File: src/rtl/pcd_pause_n_seq_pkg.sv
// Shared types and default timing for the Modified Miller PCD transmit sequencer.
// Default tick values: 128-tick bit period, 32-tick pause, X offset 64, Z offset 0, 256 guard ticks.
package pcd_pause_n_seq_pkg;

    typedef enum logic [1:0] {
        SEQ_X = 2'd0,
        SEQ_Y = 2'd1,
        SEQ_Z = 2'd2
    } seq_t;

    typedef enum logic [2:0] {
        IDLE  = 3'd0,
        SOC   = 3'd1,
        DATA  = 3'd2,
        EOC0  = 3'd3,
        EOC_Y = 3'd4,
        GUARD = 3'd5
    } state_t;

    localparam int unsigned DEF_BIT_TICKS   = 128;
    localparam int unsigned DEF_PAUSE_TICKS = 32;
    localparam int unsigned DEF_X_OFFSET    = 64;
    localparam int unsigned DEF_Z_OFFSET    = 0;
    localparam int unsigned DEF_GUARD_TICKS = 256;

    // A logic 0 following a 1 is sent as Y; any other logic 0 is sent as Z.
    function automatic seq_t logic0_seq(input logic prev_one);
        return prev_one ? SEQ_Y : SEQ_Z;
    endfunction

endpackage

File: src/rtl/pcd_pause_n_sequencer_window.sv
// Per-period tick counter, period-end strobe and combinational pause-window decode.
// Window is valid in the same cycle as the tick value; no backpressure.
module pause_window_gen
    import pcd_pause_n_seq_pkg::*;
#(
    parameter int TICK_W = 10
) (
    input  logic              clk,
    input  logic              rst_n,
    input  logic              run_i,
    input  seq_t              seq_i,
    input  logic [TICK_W-1:0] bit_ticks_i,
    input  logic [TICK_W-1:0] pause_ticks_i,
    input  logic [TICK_W-1:0] x_offset_i,
    input  logic [TICK_W-1:0] z_offset_i,
    output logic              period_end_o,
    output logic              window_o
);

    localparam logic [TICK_W-1:0] ONE = TICK_W'(1);

    logic [TICK_W-1:0] tick_q, tick_d;
    logic [TICK_W:0]   off;
    logic [TICK_W:0]   win_end;

    assign period_end_o = run_i && (tick_q == (bit_ticks_i - ONE));

    always_comb begin
        tick_d = tick_q;
        if (!run_i || period_end_o) begin
            tick_d = '0;
        end else begin
            tick_d = tick_q + ONE;
        end
    end

    always_ff @(posedge clk) begin
        if (!rst_n) begin
            tick_q <= '0;
        end else begin
            tick_q <= tick_d;
        end
    end

    // Compare at TICK_W+1 bits so offset+length cannot wrap.
    always_comb begin
        off      = (seq_i == SEQ_X) ? {1'b0, x_offset_i} : {1'b0, z_offset_i};
        win_end  = off + {1'b0, pause_ticks_i};
        window_o = run_i && (seq_i != SEQ_Y) &&
                   ({1'b0, tick_q} >= off) && ({1'b0, tick_q} < win_end);
    end

endmodule

File: src/rtl/pcd_pause_n_sequencer.sv
// Turns a valid/ready bit stream into the Modified Miller pcd_pause_n waveform (SOC, X/Y/Z, EOC, guard).
// pcd_pause_n lags the tick decode by 1 cycle; a bit is taken only on the last tick of SOC/DATA periods.
module pcd_pause_n_sequencer
    import pcd_pause_n_seq_pkg::*;
#(
    parameter int TICK_W  = 10,
    parameter int GUARD_W = 12
) (
    input  logic               clk,
    input  logic               rst_n,
    input  logic [TICK_W-1:0]  cfg_bit_ticks,
    input  logic [TICK_W-1:0]  cfg_pause_ticks,
    input  logic [TICK_W-1:0]  cfg_x_offset,
    input  logic [TICK_W-1:0]  cfg_z_offset,
    input  logic [GUARD_W-1:0] cfg_guard_ticks,
    input  logic               in_valid,
    input  logic               in_data,
    input  logic               in_last,
    output logic               in_ready,
    output logic               pcd_pause_n,
    output logic               busy,
    output seq_t               seq_out,
    output logic               err_underrun,
    output logic               cfg_err
);

    localparam logic [GUARD_W:0] G_ONE = (GUARD_W+1)'(1);

    state_t             state_q, state_d;
    seq_t               seq_q, seq_d;
    logic               cur_one_q, cur_one_d;
    logic               last_q, last_d;
    logic [GUARD_W-1:0] gcnt_q, gcnt_d;
    logic               underrun_q, underrun_d;
    logic               cfg_err_q, cfg_err_d;
    logic               pause_n_q;

    logic [TICK_W-1:0]  bit_q, pause_q, xoff_q, zoff_q;
    logic [GUARD_W-1:0] guard_q;

    logic [TICK_W:0]    x_sum, z_sum;
    logic               cfg_ok;
    logic               start;
    logic               run;
    logic               period_end;
    logic               window;
    logic               xfer;
    logic               guard_done;

    always_comb begin
        x_sum  = {1'b0, cfg_x_offset} + {1'b0, cfg_pause_ticks};
        z_sum  = {1'b0, cfg_z_offset} + {1'b0, cfg_pause_ticks};
        cfg_ok = (cfg_pause_ticks != '0) &&
                 (x_sum <= {1'b0, cfg_bit_ticks}) &&
                 (z_sum <= {1'b0, cfg_bit_ticks}) &&
                 (cfg_bit_ticks >= TICK_W'(2));
    end

    assign start = (state_q == IDLE) && in_valid && cfg_ok;
    assign run   = (state_q == SOC) || (state_q == DATA) ||
                   (state_q == EOC0) || (state_q == EOC_Y);

    pause_window_gen #(
        .TICK_W (TICK_W)
    ) u_window (
        .clk           (clk),
        .rst_n         (rst_n),
        .run_i         (run),
        .seq_i         (seq_q),
        .bit_ticks_i   (bit_q),
        .pause_ticks_i (pause_q),
        .x_offset_i    (xoff_q),
        .z_offset_i    (zoff_q),
        .period_end_o  (period_end),
        .window_o      (window)
    );

    // Once the last bit is loaded no further transfer is offered in the frame.
    assign in_ready   = period_end && ((state_q == SOC) || ((state_q == DATA) && !last_q));
    assign xfer       = in_valid && in_ready;
    assign guard_done = ({1'b0, gcnt_q} + G_ONE) >= {1'b0, guard_q};

    always_comb begin
        state_d    = state_q;
        seq_d      = seq_q;
        cur_one_d  = cur_one_q;
        last_d     = last_q;
        gcnt_d     = gcnt_q;
        underrun_d = 1'b0;
        cfg_err_d  = (state_q == IDLE) && in_valid && !cfg_ok;
        case (state_q)
            IDLE: begin
                if (start) begin
                    state_d   = SOC;
                    seq_d     = SEQ_Z;
                    cur_one_d = 1'b0;
                    last_d    = 1'b0;
                end
            end
            SOC, DATA: begin
                if (period_end) begin
                    if (xfer) begin
                        state_d   = DATA;
                        seq_d     = in_data ? SEQ_X : logic0_seq(cur_one_q);
                        cur_one_d = in_data;
                        last_d    = in_last;
                    end else begin
                        state_d    = EOC0;
                        seq_d      = logic0_seq(cur_one_q);
                        underrun_d = !last_q;
                    end
                end
            end
            EOC0: begin
                if (period_end) begin
                    state_d = EOC_Y;
                    seq_d   = SEQ_Y;
                end
            end
            EOC_Y: begin
                if (period_end) begin
                    state_d = GUARD;
                    seq_d   = SEQ_Y;
                    gcnt_d  = '0;
                end
            end
            GUARD: begin
                seq_d = SEQ_Y;
                if (guard_done) begin
                    state_d = IDLE;
                    gcnt_d  = '0;
                end else begin
                    gcnt_d = gcnt_q + 1'b1;
                end
            end
            default: begin
                state_d = IDLE;
                seq_d   = SEQ_Y;
            end
        endcase
    end

    always_ff @(posedge clk) begin
        if (!rst_n) begin
            state_q    <= IDLE;
            seq_q      <= SEQ_Y;
            cur_one_q  <= 1'b0;
            last_q     <= 1'b0;
            gcnt_q     <= '0;
            underrun_q <= 1'b0;
            cfg_err_q  <= 1'b0;
            pause_n_q  <= 1'b1;
        end else begin
            state_q    <= state_d;
            seq_q      <= seq_d;
            cur_one_q  <= cur_one_d;
            last_q     <= last_d;
            gcnt_q     <= gcnt_d;
            underrun_q <= underrun_d;
            cfg_err_q  <= cfg_err_d;
            pause_n_q  <= !window;
        end
    end

    // Timing is frozen for the whole frame at the cycle the frame is accepted.
    always_ff @(posedge clk) begin
        if (!rst_n) begin
            bit_q   <= '0;
            pause_q <= '0;
            xoff_q  <= '0;
            zoff_q  <= '0;
            guard_q <= '0;
        end else if (start) begin
            bit_q   <= cfg_bit_ticks;
            pause_q <= cfg_pause_ticks;
            xoff_q  <= cfg_x_offset;
            zoff_q  <= cfg_z_offset;
            guard_q <= cfg_guard_ticks;
        end
    end

    assign pcd_pause_n  = pause_n_q;
    assign busy         = (state_q != IDLE);
    assign seq_out      = seq_q;
    assign err_underrun = underrun_q;
    assign cfg_err      = cfg_err_q;

endmodule
File: config.mk
export PLATFORM = asap7
export DESIGN_NAME = pcd_pause_n_sequencer
export DESIGN_NICKNAME = d
export VERILOG_FILES = /design/src/rtl/pcd_pause_n_seq_pkg.sv /design/src/rtl/pcd_pause_n_sequencer_window.sv /design/src/rtl/pcd_pause_n_sequencer.sv
export SDC_FILE = /design/constraint.sdc
export NUM_CORES = 1
export LEC_CHECK = 0
export ABC_AREA = 1
export BUFFER_PORTS_ARGS = -buffer_cell BUFx4_ASAP7_75t_R
export CAP_MARGIN = 20
export CORE_MARGIN = 1
export CORE_UTILIZATION = 55
export CORNER = WC
export DETAILED_ROUTE_END_ITERATION = 8
export PLACE_DENSITY = 0.78
export SLEW_MARGIN = 20
export SYNTH_ARGS = -nofsm -noshare
export SYNTH_HDL_FRONTEND = slang
export SYNTH_SLANG_ARGS = --single-unit
File: constraint.sdc
# times in ps, capacitances in fF
create_clock -name clk -period 1430 [get_ports clk]
set_input_delay 286 -clock clk [delete_from_list [all_inputs] [get_ports clk]]
set_output_delay 286 -clock clk [all_outputs]
set_load 2 [all_outputs]
==> impl_results.md <==
* Status: completed
* Post-route DRC at 0
* Synthesized instance count at 1011
* WP data arrival at 1056 ps
* DRT M2 WL at 814 um
* CP Capture Type: flip-flop
* CP max stage cell: BUFx3
* Total CTS buffers at 9
* Setup WS pre-CTS at 352 ps
* Seq/Total Area, Yosys at 21.6%
* CTS tree: built
* Yosys warns at 1
* Dpl cell area at 120 um2
* Relative slew slack at 28.3%
* M3 wire length at 1010 um
* Fin area at 121 um2
* RD Place Congestion at 0.551
* Min cycle time layout at 985 ps
* Worst-Skew Late Latency at 97 ps
* Setup bufs post-CTS at 0
* Clock buffer depth at 2
* Hpwl dp at 1700 um
* Total track usage at 9.50%
* Syn Std Cell Area at 113 um2
* Avg Inst Size Synth at 0.112 um2
* CP cell instances: BUFx4, NAND2x1, INVx1, FAx1, INVx1, AOI21x1, NOR2x1, AOI21x1, OAI21x1, NAND2x1, NAND2x1, MAJx2, OAI21x1, AOI21x1, NAND3x2, BUFx3, OA21x2
* Fraction of layout cells with a size suffix above 1 at 24.5%
* Fin crit share at 68.9%
* Leakage at 1470 nW
* CTS Hold Buffers Added at 0
* Critical path buffers and inverters at 4
* Largest net degree at the start of global routing at 60
* Tot Pwr at 205 uW
* F_max at 1.02 GHz
* Crit path max-delay family: buffers and inverters
* Vias in the first global route at 7553
* Die area at 267 um2
* First-pass GRT wire length at 3370 um
* Post-synth net total at 1075
* Core Util, Final at 60.4%
* Worst Path Max Fanout at 59
* Post-DRT Antenna Nets at 0
* Hold Crit Class: reg -> reg
* CP Launch Type: input pin
* Grt ovf at 0
* Post-synthesis register bit count at 84
* Power per cell area at 1690 nW/um2
* Initial Util at 56.4%
* Die Span X at 16.4 um
* Die Height at 16.4 um
* Max Cap Viol at 0
* CTS H-tree depth at 3
* Cell Rows at 52
* Input/output buffers at 63
* Tightest Pin Transition at 229 ps
* Max Slew Vio Count at 0
* WS Path Type: in -> reg
* Resized cells post-CTS at 0
* Final TNS setup at 0 ps
* Setup repair after global routing missed its margin: no
* Via count at 7924
* Max layer used: M5
* Final worst slack at 445 ps
* Antenna diodes at 0
* Finish-stage setup viols at 0
* CP required at 1501 ps
* DR WL/cell at 1.73 um
* Root buffer cell: BUFx4
* Via-to-Cell Ratio at 6.84
* Worst-path clk slew at 44 ps
* Nets at 1113
* Area growth from synthesis to layout at 7.17%
* Drt pass-1 iters at 4
* VDD IR max at 0.485 mV
* M4 Wirelength at 134 um
* I/O pin cnt at 64
* Sink Count at 84
* Initial drt markers at 150
* Std-Cell Core Area at 201 um2
* Worst Clk Skew at 8.59 ps
* WL final at 2010 um
* Final-report hold violation count at 0
* Worst path max stage delay at 129 ps
* Distinct cells, synth at 38
==> power breakdown <==
| group | switching (mW) | internal (mW) |
|---|---|---|
| logic | 0.0573 | 0.0459 |
| registers | 0.00436 | 0.0613 |
| clock network | 0.0195 | 0.0152 |
==> cell type report <==
cell class / instances / area, um2
clock buffer: 12 / 1.40
multi-input combinational: 714 / 77.8
sequential: 84 / 24.5
clock inverter: 4 / 0.365
fill: 1167 / 79.5
tap: 104 / 3.03
timing repair buffer: 66 / 6.68
inverter: 174 / 7.68
==> placed cells by master (no fill, tap or decap), types with 10 or more instances in the layout <==
cell type / count
XOR2x2: 51
AO21x1: 82
DFFHQNx1: 84
INVx1: 171
NOR3x1: 11
NAND3x1: 15
AND3x1: 26
NAND2x1: 106
XNOR2x2: 10
MAJx2: 11
BUFx4: 72
NOR2x1: 78
AOI21x1: 118
AND2x2: 57
OA21x2: 25
OAI21x1: 63
==> metrics by stage <==
step	instances	hold WS (ps)
CTS	1158	91.2
floorplan	1011	88.7
detailed placement	1142	91.1
global placement	1142	90.9
finish	1158	91.8
global route	1158	93.3
==> synth_stat cells <==
cell type  number  share of area (%)
BUFx6f          4               0.51
XNOR2x1         2               0.31
DFFHQNx1       84                 22
AND4x1          7               0.63
INVx2           1              0.051
INVx1         172                6.6
NAND3x2         1               0.26
AOI22x1         4               0.51
INVx3           1              0.064
XOR2x2         51                7.2
BUFx5           1               0.10
OA21x2         25                2.3
BUFx3           5               0.39
OR2x2           5               0.39
OAI22x1         3               0.39
XNOR2x2        10                1.4
AND5x1          1               0.10
BUFx4f          3               0.31
NAND3x1        15                2.1
OA22x2          4               0.51
AOI211x1        3               0.46
NAND2x2         1               0.13
NAND2x1       106                8.2
BUFx2          26                1.7
AO21x1         82                6.3
AND3x1         26                2.0
MAJx2          11                1.3
AO32x1          1               0.10
AO22x1          6               0.69
OAI21x1        63                6.5
NOR2x1         78                6.0
FAx1            7                1.3
OA211x2         6               0.62
OR3x1           8               0.62
NOR3x1         11                1.6
AOI21x1       118                 12
AND2x2         57                4.4
NOR2x2          2               0.26
==> registers in the layout, summed over array words and instances (netlist names), 2 cells and up <==
register,flops
bit_q,10
gcnt_q,12
guard_q,12
pause_q,10
seq_out,2
state_q,3
u_window.tick_q,10
xoff_q,10
zoff_q,10
==> logic make-up (layout without fill, tap and decap cells) <==
family / count (synthesis) / in the layout / share of synthesized area (%)
flops: 84 / 84 / 21.6
simple gates: 318 / 318 / 26.7
compound gates: 315 / 315 / 30.5
buf+inv: 213 / 256 / 9.74
xor+xnor: 63 / 63 / 8.94
fa+ha+maj: 18 / 18 / 2.53
==> path summary, 6_finish.rpt <==
path	to	from	slack (ps)	depth (start not counted)
max	bit_q[0]	cfg_pause_ticks[0]	445	17
min	err_underrun	last_q	92	1
max reg2reg	pcd_pause_n	seq_out[1]	563	17
min reg2reg	err_underrun	last_q	92	1
==> layer usage <==
metal | track usage, % | vias to the layer above
M1 | - | 3313
M2 | 22.7 | 4282
M3 | 19.7 | 284
M4 | 1.52 | 45
M5 | 2.01 | 0
M6 | 0 | 0
M7 | 0 | -
Note: power is estimated with default switching activity, not from simulation.
